## src/rtl/free_list.sv

```systemverilog
// free_list: R10K physical-register free list (circular FIFO of free tags).
// Optional macro FREE_LIST_BYPASS_EN: same-cycle handoff of a freed tag when empty.
package free_list_pkg;
    localparam int NUM_PHYS_REGS = 64;
    localparam int PW = $clog2(NUM_PHYS_REGS);

    typedef struct packed {
        logic [PW-1:0] phys_reg;
        logic          valid;
        logic          ready;
    } TAG;

    typedef struct packed {
        logic retire_en;
        TAG   retire_t;
        TAG   retire_t_old;
    } IR_MT_PACKET;
endpackage

module free_list
    import free_list_pkg::*;
#(
    parameter int NUM_PHYS = NUM_PHYS_REGS,
    parameter int NUM_ARCH = 32,
    parameter int DEPTH    = NUM_PHYS - NUM_ARCH
) (
    input  logic                     clock,
    input  logic                     reset,
    input  logic                     interrupt,
    input  logic                     alloc_req,
    output logic                     alloc_valid,
    output TAG                       alloc_tag,
    input  IR_MT_PACKET              ir_fl_packet,
    output logic [$clog2(DEPTH):0]   free_count,
    output logic                     empty,
    output logic                     overflow_err
);
    localparam int AW = $clog2(DEPTH);
    localparam int CW = AW + 1;

    logic [PW-1:0] fifo_q [DEPTH];
    logic [AW-1:0] head_q, head_d;
    logic [AW-1:0] tail_q, tail_d;
    logic [AW-1:0] rhead_q, rhead_d;
    logic [CW-1:0] count_q, count_d;
    logic [CW-1:0] spec_q, spec_d;
    logic          ovf_q, ovf_d;

    logic          free_fire, alloc_fire, bypass, byp_take;
    logic          pop, push, commit, full;
    logic [PW-1:0] old_tag;
    logic          unused_ok;

    function automatic logic [AW-1:0] inc(input logic [AW-1:0] p);
        return (p == AW'(DEPTH - 1)) ? '0 : p + 1'b1;
    endfunction

    assign old_tag   = ir_fl_packet.retire_t_old.phys_reg;
    assign free_fire = ir_fl_packet.retire_en && (old_tag != '0) && !interrupt;
    assign full      = (count_q == CW'(DEPTH));

`ifdef FREE_LIST_BYPASS_EN
    assign bypass = free_fire && (count_q == '0);
`else
    assign bypass = 1'b0;
`endif

    assign alloc_valid = (count_q != '0) || bypass;
    assign alloc_fire  = alloc_req && alloc_valid && !interrupt;
    assign byp_take    = bypass && alloc_fire;
    assign pop         = alloc_fire && !byp_take;
    assign push        = free_fire && !byp_take && !full;
    assign commit      = free_fire && (spec_q != '0);

    always_comb begin
        alloc_tag          = '0;
        alloc_tag.phys_reg = bypass ? old_tag : fifo_q[head_q];
        alloc_tag.valid    = 1'b1;
        alloc_tag.ready    = 1'b0;
    end

    always_comb begin
        head_d  = head_q;
        tail_d  = tail_q;
        rhead_d = rhead_q;
        count_d = count_q;
        spec_d  = spec_q;
        ovf_d   = ovf_q;
        if (interrupt) begin
            // Roll back to the oldest unretired allocation.
            head_d  = rhead_q;
            count_d = count_q + spec_q;
            spec_d  = '0;
        end else begin
            if (pop)    head_d  = inc(head_q);
            if (push)   tail_d  = inc(tail_q);
            if (commit) rhead_d = inc(rhead_q);
            count_d = count_q + CW'(push) - CW'(pop);
            spec_d  = spec_q + CW'(alloc_fire) - CW'(commit);
            if (free_fire && !byp_take && full) ovf_d = 1'b1;
            if (free_fire && (spec_q == '0))    ovf_d = 1'b1;
        end
    end

    always_ff @(posedge clock) begin
        if (reset) begin
            head_q  <= '0;
            tail_q  <= '0;
            rhead_q <= '0;
            count_q <= CW'(DEPTH);
            spec_q  <= '0;
            ovf_q   <= 1'b0;
        end else begin
            head_q  <= head_d;
            tail_q  <= tail_d;
            rhead_q <= rhead_d;
            count_q <= count_d;
            spec_q  <= spec_d;
            ovf_q   <= ovf_d;
        end
    end

    always_ff @(posedge clock) begin
        if (reset) begin
            for (int i = 0; i < DEPTH; i++) begin
                fifo_q[i] <= PW'(NUM_ARCH + i);
            end
        end else if (push) begin
            fifo_q[tail_q] <= old_tag;
        end
    end

    assign free_count   = count_q;
    assign empty        = (count_q == '0);
    assign overflow_err = ovf_q;

    assign unused_ok = ^{ir_fl_packet.retire_t,
                         ir_fl_packet.retire_t_old.valid,
                         ir_fl_packet.retire_t_old.ready};
endmodule

```

## config.mk

```make
export PLATFORM = asap7
export DESIGN_NAME = free_list
export DESIGN_NICKNAME = d
export VERILOG_FILES = /design/src/rtl/free_list.sv
export SDC_FILE = /design/constraint.sdc
export NUM_CORES = 1
export LEC_CHECK = 0
export ABC_AREA = 1
export BUFFER_PORTS_ARGS = -buffer_cell BUFx2_ASAP7_75t_R
export CAP_MARGIN = 20
export CORE_MARGIN = 1.2
export CORE_UTILIZATION = 62
export CORNER = BC
export CTS_BUF_LIST = BUFx2_ASAP7_75t_R
export DETAILED_ROUTE_END_ITERATION = 10
export PLACE_DENSITY_LB_ADDON = 0.1
export SYNTH_ARGS = -nofsm -noshare
export SYNTH_HDL_FRONTEND = slang
export SYNTH_SLANG_ARGS = --single-unit
export TNS_END_PERCENT = 5
```

## constraint.sdc

```tcl
# times in ps, capacitances in fF
create_clock -name clock -period 310 [get_ports clock]
set_input_delay 15.5 -clock clock [delete_from_list [all_inputs] [get_ports clock]]
set_output_delay 15.5 -clock clock [all_outputs]
set_load 2 [all_outputs]
```

* Word level (Yosys, flattened, before mapping)
Memories as Yosys holds them, arrays and structs flattened. A register that Yosys moved wholly into a read port is not among the register bits. Index checks and enable logic that the tools add are counted.
Cells by class: reductions and logical operators 22, divide/modulo/power cells 0, $lt $le $gt $ge 0, shifts and indexed selects 0, eq/ne operators 4, bitwise gates (word level) 1, mux-type cells 18, $mul 0, add/sub/neg operators 8
Operators by type and width (count):
- 5-bit two-way mux | 8
- 6-bit nonzero test | 3
- 5-bit by 1-bit adder with 5-bit output, second input constant | 3
- 5-bit equality test, second input constant | 3
- 6-bit by 1-bit adder with 6-bit output | 2
- 6-bit logical NOT | 2
- 6-bit two-way mux | 2
- 6-bit by 1-bit subtractor with 6-bit output | 2
- 1-bit logical AND | 8
- 1-bit two-way mux | 8
- 6-bit adder | 1
- 6-bit equality test, second input constant | 1
- 2-bit AND reduction | 3
- 6-bit OR reduction | 1
- 2-bit nonzero test | 2
- 1-bit logical NOT | 2
- 2-bit OR reduction | 1
- 1-bit NOT | 1
Word-level totals: latch bits 0, memory bits (read-only) 0, output and inout port bits 17, memory bits (writable) 192, register bits 28, memories 1
Memory list:
- fifo_q | depth 32, width 6, rd ports 1, clocked after memory_dff 1, wr ports 32, RTL line 41 | logic [PW-1:0] fifo_q [DEPTH];

* Depth between registers and ports, before layout
Gate-level depths: netlist of run 1.
depth in word-level cells 9, gate-level depth with buffers 14

* Least setup slack after synthesis of run 1
OpenSTA, ideal clock, no wires.
kind register -> register, from reg count_q[1], in the netlist free_count[1], to reg count_q[4], in the netlist free_count[4], path slack 34.0 ps, stages on the path, launching flop included 15, period minus slack after synthesis 276.0 ps, buffers on the path 2, arrival 261.0 ps, required time 294.9 ps, cells stage by stage DFFHQNx1 > BUFx6f > NAND2x1 > NOR2x2 > AOI21x1 > NAND2x1 > BUFx4f > NOR2x1 > INVx1 > NAND2x1 > AND2x2 > FAx1 > OA21x2 > XNOR2x2 > OA21x2
On the way: longest elaborated chain between the ends 6, elaborated cells between the ends (all ways) 10, those cells by class add/sub: 3; eq/ne: 1; mux: 1; reduce/logical: 5
RTL lines:
- start: declaration | RTL line 45 | logic [CW-1:0] count_q, count_d;
- start signal: assignment | RTL line 110 | count_q <= CW'(DEPTH);
- start signal: assignment | RTL line 117 | count_q <= count_d;
- 6-bit equality test | RTL line 60 | assign full = (count_q == CW'(DEPTH));
- 1-bit logical NOT | RTL line 72 | assign push = free_fire && !byp_take && !full;
- 1-bit logical AND | RTL line 72
- 6-bit by 1-bit adder with 6-bit output | RTL line 98 | count_d = count_q + CW'(push) - CW'(pop);
- 6-bit by 1-bit subtractor with 6-bit output | RTL line 98
- 6-bit two-way mux (*) | RTL line 89 | if (interrupt) begin
Mark *: on every way between the ends. The rest lies on a longest branch, timed or not. A chain may end at the register's enable or synchronous reset.

==> out/metrics.cfg, run 1 <==
[outcome]
status = completed

[routing]
m4_length_um = 384
final_antenna_net_count = 0
via_per_inst = 7.82
first_iter_violations = 228
routed_wl_mm = 3.45
drc = 0
drt-wirelength-per-cell_um = 2.47
drt-m2-wl_mm = 1.30
wl_m3_mm = 1.68
first_pass_iters = 4
vias = 10897

[clock_tree]
clockBufferDepth = 3
clkTransAtPathRegs_ps = 20
clock_latency_ps = 67
tritoncts = built
cts.sinks = 225
cts-root-buf = BUFx2
htreeDepth = 2
cts_buffers = 39

[yosys]
ys_types = 35
synth_top_area_cell = DFFHQNx1
ys_ff_latch = 225
syn_area_um2 = 165
synth.area.top_cells = DFFHQNx1 (40%), AO21x1 (10%), OAI22x1 (7.2%)
synth_nets = 1230
synth_top_area_share_pct = 39.8
ys_seq_area_share_pct = 39.8
ys_warn_count = 1
syn_inst = 1203
synth.avg_cell_area_um2 = 0.137

[grt]
overflow = 0
grt_pass1_vias = 9714
grt_max_degree = 59
track_usage_pct = 11.8
grt_pass1_wl_mm = 5.24

[floorplan]
io_pins = 38
rows = 59
initial_utilization_pct = 63.7
fp.dieH_um = 18.7
die_x_um = 18.7
dieArea_um2 = 350
core_um2 = 259

[sta]
max_freq_ghz = 3.28
slew_headroom_pct = 59.8
whs_ps = 4.04
slew_violations = 0
tightest_slew_ps = 128
period_share_pct = 98.3
hold_violations = 0
rsz0062_at_grt = true
fin_skew_ps = 6.00
setup_viol = 0
period_needed_ps = 305

[run]
cap_violations = 0

[cells_and_area]
regArea_um2 = 65.6
nFillCells = 1388
antenna_cells = 0
drive_gt1_share_pct = 27.9
multiInputGateArea_um2 = 87.2
syn2layout_area_growth_pct = 5.43
nets = 1283
fin_area_um2 = 174

[power]
power_density_mw_per_mm2 = 12700
vdd_ir_drop_max_v = 0.00635
power_leakage_uw = 0.112

[worst_setup_path]
reg2reg_from = free_count[3]
path_max_fanout = 46
crit_cells = 9
start_kind = flip-flop
critPathBufInv = 3
crit_path_max_incr_delay_ps = 58
crit_family = compound AO/OA/AOI/OAI gates
reg2reg_to = free_count[1]
endpoint_kind = output port
cpMaxStageDelayCell = DFFHQNx2
path_class = flip-flop to output port
crit_arrival_ps = 289
reg2reg_depth = 12
reg2reg_slack_ps = 34
path_cells = INVx4 > BUFx12f > OA21x2 > OA21x2 > OAI21x1 > OA211x2 > OAI21x1 > NAND2x1 > BUFx2
cp_data_required_time_ps = 295

[placement]
post_dp_cell_area_um2 = 167
io_buffer_count = 25
dpl.hpwl_mm = 2.34
routabilityCongestion = 0.573

[hold_path]
hp-start = ir_fl_packet[6]
whs_path_depth = 5
hold_class = primary input to flip-flop
hold_path_end = fifo_q[22][4]

-- cell type report --
class	instances	area share (%)
Clock buffer	57	2.39
Clock inverter	3	0.101
Inverter	112	3.26
Multi-Input combinational cell	793	50.1
Sequential cell	225	37.7
Tap cell	118	1.98
Tie cell	2	0.0503
Timing Repair Buffer	83	4.34
-- power by group --
part           internal, µW  switching, µW  leakage (µW)
logic                   189            260        0.0773
clock network           241            387       0.00258
registers              1110           17.1        0.0325
total                  1540            664         0.112
-- what timing repair did --
item                       in CTS  in global routing
hold buffers                   16                  3
setup buffers                   0                  3
pin swaps                       0                  5
cloned                          0                  1
gates resized for setup         3                 19
hold endpoints to repair       73                  8
setup endpoints to repair       6                  6
-- cell usage in the layout, fill, tap and decap left out, types with 38 or more instances in the layout --
cell type / n
OAI22x1: 82
NAND2x2: 50
NOR2x1: 91
BUFx2: 99
DFFHQNx1: 224
AOI21x1: 88
OA21x2: 71
AO21x1: 188
OAI21x1: 38
INVx1: 79
NAND2x1: 58
-- flip-flops by register name, indices dropped and copies added (netlist names), named ones only --
register,flops
overflow_err,1
head_q,5
rhead_q,5
fifo_q,192
tail_q,5
spec_q,6
free_count,6
-- metal layers --
layer	vias to the layer above	global-route usage, %	share of wire, %
M5	0	2.17	2.2
M4	81	2.48	11
M3	620	24.0	49
M1	4211	-	-
M2	5985	28.9	38
M6	0	0	0
M7	-	0	0
-- worst max-delay path by stage --
stage | endpoint | slack [ps]
2_1_floorplan | free_count[4] | 34
3_3_place_gp | free_count[4] | 34
3_5_place_dp | free_count[4] | 32
4_1_cts | alloc_tag[4] | 2
5_1_grt | alloc_tag[4] | -3
6_report | alloc_tag[4] | 5
-- worst reg2reg max path: stages, from the launching register on --
cell,delay (ps)
DFFHQNx1,55
NAND2x2,14
NOR2x2,12
AOI21x1,11
NAND2x1,30
NOR2x1,21
INVx1,19
NAND2x1,11
AND2x2,18
FAx1,35
AO21x1,20
AOI21x1,9
BUFx2,14
-- cell usage after synthesis (all sizes together) --
library cell and n:
OR3 1, XNOR2 5, OAI22 82, AND2 24
AO22 3, AO21 188, NAND2 108, NOR2 96
AOI22 36, AOI21 88, NOR3 2, OA21 71
TIELO 1, DFFHQN 225, BUF 71, OA22 1
XOR2 9, NAND3 2, FA 6, OAI21 38
OA211 11, TIEHI 1, INV 112, AND3 22
-- through the flow --
step | setup WS, ps | std cells | util, % | setup TNS [ps] | power (µW)
after detailed placement | 32.3 | 1310 | 64.5 | 0 | 1610
after floorplan | 34.0 | 1203 | - | 0 | 1550
after global routing | -2.52 | 1393 | 67.2 | -7.44 | 2260
final | 5.30 | 1393 | 67.2 | 0 | 2210
after global placement | 33.7 | 1310 | 64.5 | 0 | 1600
after CTS | 1.65 | 1386 | 66.7 | 0 | 2200
-- logic make-up after synthesis --
kind of cell	synth area share, %
and+or+nand+nor	16.0
DFF	39.8
xor gates and xnor gates	1.36
AOI/OAI and AO/OA	34.8
buffers and inverters	7.31
adders and majority gates	0.742
other	0.0530
Power figures use the tool's default switching activity.
==> run 2, diff against run 1 <==
ABC_AREA = not set   (was 1)
REMOVE_ABC_BUFFERS = 1   (was not set)
==> out/metrics.cfg, run 2 <==
[yosys]
synth_top_area_cell = DFFHQNx1
synth.area.top_cells = DFFHQNx1 (39%), OA21x2 (8.0%), OA211x2 (6.8%)
ys_seq_area_share_pct = 38.8
synthTopCellsByCount = DFFHQNx1 (225), INVx1 (134), OA21x2 (133), NAND2x1 (119), OR3x1 (114)
ys_types = 39
async_flop_share_pct = 0
syn_inst = 1341
ys_warn_count = 1
syn_area_um2 = 169
synth_top_area_share_pct = 38.8
dominantRegCellSynth = DFFHQNx1
ys_ff_latch = 225
synth.avg_cell_area_um2 = 0.126
synth_most_common_cell = DFFHQNx1

[worst_setup_path]
cpMaxStageDelayCell = DFFHQNx3
path_class = flip-flop to output port
reg2reg_to = free_count[4]
reg2reg_slack_ps = 25
start_kind = flip-flop
cp_common_cell = OR3x1
crit_cells = 9
reg2reg_depth = 10
path_cells = BUFx6f > BUFx12f > NAND2x1 > OA211x2 > OR3x1 > AND3x1 > OR3x1 > AND2x2 > BUFx2
crit_arrival_ps = 299
cp_data_required_time_ps = 295
endpoint_kind = output port
critPathBufInv = 3
reg2reg_from = free_count[3]
crit_family = simple AND/OR/NAND/NOR gates
endpoint = alloc_tag[3]
path_max_fanout = 37
crit_path_max_incr_delay_ps = 50

[sta]
fin_skew_ps = 6.18
setup_slack_ps = -4.49
hold_violations = 0
slew_headroom_pct = 42.3
setup_viol = 4
rsz0062_at_grt = true
period_needed_ps = 314
period_share_pct = 101
max_freq_ghz = 3.18
tightest_slew_ps = 185
setup-tns-final_ps = -8.15
slew_violations = 0

[cells_and_area]
largest_reg_flops = 192
drive_gt1_share_pct = 34.4
layout.cells.non_filler = 1511
nets = 1393
mostFrequentLayoutCells = DFFHQNx1 (224), INVx1 (133), OA21x2 (133)
antenna_cells = 0
regMostFlops = fifo_q
final_common_cell = DFFHQNx1
syn2layout_area_growth_pct = 4.89

[placement]
io_buffer_count = 25
dp.cells = 1420
dpl.hpwl_mm = 2.24
routabilityCongestion = 0.573
place_ws_ps = 19.0

[floorplan]
core_um2 = 267
rows = 60
dieArea_um2 = 358
initial_utilization_pct = 63.4
io_pins = 38
fp.dieH_um = 18.9
die_x_um = 18.9

[clock_tree]
tritoncts = built
clock_latency_ps = 68
htreeDepth = 2
cts.sinks = 225
clkTransAtPathRegs_ps = 18
cts_buffers = 41
clockBufferDepth = 3
cts-root-buf = BUFx2

[grt]
grt_max_degree = 59
overflow = 0
track_usage_pct = 11.7
grt_pass1_vias = 10545
grt_pass1_wl_mm = 5.51

[routing]
first_pass_iters = 4
routed_wl_mm = 3.57
final_antenna_net_count = 0
first_iter_violations = 255
vias = 12014
drt-wirelength-per-cell_um = 2.36
drc = 0
via_per_inst = 7.95

[hold_path]
hold_class = primary input to flip-flop

[outcome]
status = finished with violations
violations = negative setup slack

[run]
cap_violations = 0

[power]
vdd_ir_drop_max_v = 0.00498
power_leakage_uw = 0.126
power_density_mw_per_mm2 = 12000

-- run 2: cell types whose count changed in the layout (fill, tap and decap cells not counted), moves of 29 or more --
cell,previous run,this run
NAND2x1,58,119
OAI22x1,82,0
NAND2x2,50,7
AND2x2,21,50
OA21x2,71,133
OA211x2,11,99
AOI21x1,88,56
NOR2x1,91,19
OR3x1,1,114
AOI22x1,36,6
INVx1,79,133
AND3x1,19,98
AO21x1,188,63
-- run 2: metrics by stage --
stage | power, µW | hold WS [ps] | instance area (µm²) | utilization [%]
final | 2130 | 7.08 | 177 | 66.5
after global routing | 2190 | 1.09 | 177 | 66.5
after global placement | 1490 | 36.3 | 170 | 63.6
after CTS | 2130 | 0.325 | 177 | 66.3
after detailed placement | 1490 | 37.2 | 170 | 63.6
after floorplan | 1410 | 10.2 | 161 | -
-- run 2: repair_timing --
item                                   CTS  global route
setup buffers                            4             2
pin swaps                                0             0
gates resized for setup                 17             5
setup endpoints to repair                6             6
endpoints found under the hold margin  100             4
cloned                                   3             1
hold buffers                            11             2
-- run 2: worst register-to-register path: cells and delay by family, from the launching register on --
family	cells	stage delay (ps)
compound gates	4	100
xor+xnor	1	24
fa+ha+maj	1	29
buf+inv	1	7
flops	1	43
simple gates	3	83
-- run 2: kinds of logic after synthesis --
family	after synthesis	share of synthesized area [%]
simple gates	433	23.1
compound gates	414	26.6
buf+inv	236	8.41
fa+ha+maj	6	0.724
flops	225	38.8
other cells	2	0.0517
xor+xnor	25	2.39
-- run 2: worst min path at each step --
stage                    start             to  slack (ps)  cells past startpoint
2_1_floorplan            reset   overflow_err          10                      1
3_3_place_gp      overflow_err   overflow_err          36                      1
3_5_place_dp     fifo_q[31][3]  fifo_q[31][3]          37                      1
4_1_cts              interrupt  free_count[3]         0.3                      5
5_1_grt        ir_fl_packet[7]   fifo_q[2][5]           1                      4
6_report       ir_fl_packet[7]   fifo_q[2][5]           7                      4
-- run 2: report_power, final --
part / switching, µW / internal [µW]
Clock: 400 / 274
Sequential: 14.6 / 1110
Combinational: 175 / 157
Total: 590 / 1540
-- run 2: final cells by class --
| class | count | area, µm² |
|---|---|---|
| Clock inverter | 3 | 0.175 |
| Fill cell | 1444 | 89.3 |
| Inverter | 134 | 5.88 |
| Clock buffer | 65 | 4.74 |
| Sequential cell | 225 | 65.6 |
| Multi-Input combinational cell | 878 | 89.3 |
| Timing Repair Buffer | 84 | 8.19 |
| Tie cell | 2 | 0.0875 |
| Tap cell | 120 | 3.50 |
-- run 2: per-layer routing --
| metal | global-route usage (%) | vias to the layer above | wire length, µm |
|---|---|---|---|
| M1 | - | 4610 | - |
| M2 | 28.7 | 6581 | 1350 |
| M3 | 23.7 | 744 | 1760 |
| M4 | 2.27 | 77 | 387 |
| M5 | 2.03 | 2 | 68 |
| M6 | 0 | 0 | 2 |
| M7 | 0 | - | 0 |
==> run 3, diff against run 2 <==
ABC_AREA = 1   (was not set)
TNS_END_PERCENT = not set   (was 5)
==> out/metrics.cfg, run 3 (synthesis gave the netlist of run 1 again) <==
[sta]
hold_violations = 0
max_freq_ghz = 3.33
whs_ps = 3.39
fin_skew_ps = 6.82
rsz0062_at_grt = false
period_needed_ps = 301
slew_headroom_pct = 55.0
slew_violations = 0
tightest_slew_ps = 144
setup_viol = 0
setup-tns-final_ps = 0
period_share_pct = 96.9

[power]
power_density_mw_per_mm2 = 12700
power_leakage_uw = 0.116
finalPower_uw = 2230
vdd_ir_drop_max_v = 0.00706

[grt]
grt_pass1_vias = 9897
overflow = 0
track_usage_pct = 11.7
grt_max_degree = 95
grt_pass1_wl_mm = 5.23

[routing]
final_antenna_net_count = 0
routed_wl_mm = 3.54
drt-wirelength-per-cell_um = 2.51
first_iter_violations = 268
first_pass_iters = 4
via_per_inst = 7.90
vias = 11133
drc = 0

[clock_tree]
clockBufferDepth = 3
tritoncts = built
clock_latency_ps = 68
cts-root-buf = BUFx2
cts.sinks = 225
cts_buffers = 39
clkTransAtPathRegs_ps = 19
htreeDepth = 2

[worst_setup_path]
path_class = flip-flop to output port
crit_arrival_ps = 285
path_max_fanout = 48
start_kind = flip-flop
cp_data_required_time_ps = 295
endpoint_kind = output port

[cells_and_area]
syn2layout_area_growth_pct = 6.79
antenna_cells = 0
regMostFlops = fifo_q
drive_gt1_share_pct = 28.8
mostFrequentLayoutCells = DFFHQNx1 (224), AO21x1 (188), BUFx2 (98)
nets = 1297
nFillCells = 1375
largest_reg_flops = 192
multiInputGateArea_um2 = 87.2
final_common_cell = DFFHQNx1
regArea_um2 = 65.6

[floorplan]
fp.dieH_um = 18.7
dieArea_um2 = 350
die_x_um = 18.7
initial_utilization_pct = 63.7
rows = 59
io_pins = 38
core_um2 = 259

[outcome]
status = completed

[hold_path]
hold_class = primary input to flip-flop

[run]
cap_violations = 0

[placement]
routabilityCongestion = 0.552
io_buffer_count = 25
dpl.hpwl_mm = 2.24

[run 3: metal layers]
metal,track usage [%],vias to the layer above,wire (µm)
M2,28.6,6097,1330
M3,23.3,718,1720
M1,-,4241,-
M5,2.13,0,72
M7,0,-,0
M6,0,0,0
M4,2.84,77,413
[run 3: final cells by class]
cell class / count / area share (%)
Tap cell: 118 / 1.95
Tie cell: 2 / 0.0497
Timing Repair Buffer: 95 / 5.45
Clock buffer: 53 / 2.19
Inverter: 112 / 3.23
Timing Repair inverter: 2 / 0.0662
Multi-Input combinational cell: 793 / 49.5
Clock inverter: 9 / 0.298
Sequential cell: 225 / 37.3
[run 3: repair_timing]
item,CTS,global route
cloned,0,9
pin swaps,0,9
hold buffers,21,1
hold endpoints to repair,106,4
endpoints found under the setup margin,6,6
gates resized for setup,9,20
setup buffers,0,10
[run 3: metrics by stage]
stage / utilization, % / instance area (µm²) / setup WS (ps) / instances
finish: 68.0 / 176 / 9.49 / 1409
global route: 68.0 / 176 / 1.14 / 1409
CTS: 66.9 / 173 / 0.424 / 1389
detailed placement: 64.5 / 167 / 27.2 / 1306
global placement: 64.5 / 167 / 28.2 / 1306
floorplan: - / 159 / -310 / 1132
[run 3: critical path, stage by stage, from the launching register on]
cell      delay (ps)
DFFHQNx1          49
BUFx6f            25
OAI21x1           16
AO21x1            19
AO21x1            14
OA211x2           28
OAI21x1           13
NAND2x1            9
BUFx2             16
[run 3: where the power goes]
group / internal, µW / switching [µW] / total, µW / leakage [µW]
logic: 202 / 273 / 475 / 0.0805
registers: 1110 / 13.4 / 1120 / 0.0325
clock network: 231 / 398 / 629 / 0.00260
total: 1540 / 684 / 2230 / 0.116
[run 3: path summary, 6_finish.rpt]
kind                 startpoint            end  slack, ps  depth (start not counted)
setup reg to reg  free_count[3]  free_count[4]         31                         12
hold reg to reg   fifo_q[26][0]  fifo_q[26][0]         34                          1
hold / removal        interrupt  free_count[1]          3                          5
setup / recovery      flip-flop   alloc_tag[7]          9                          8
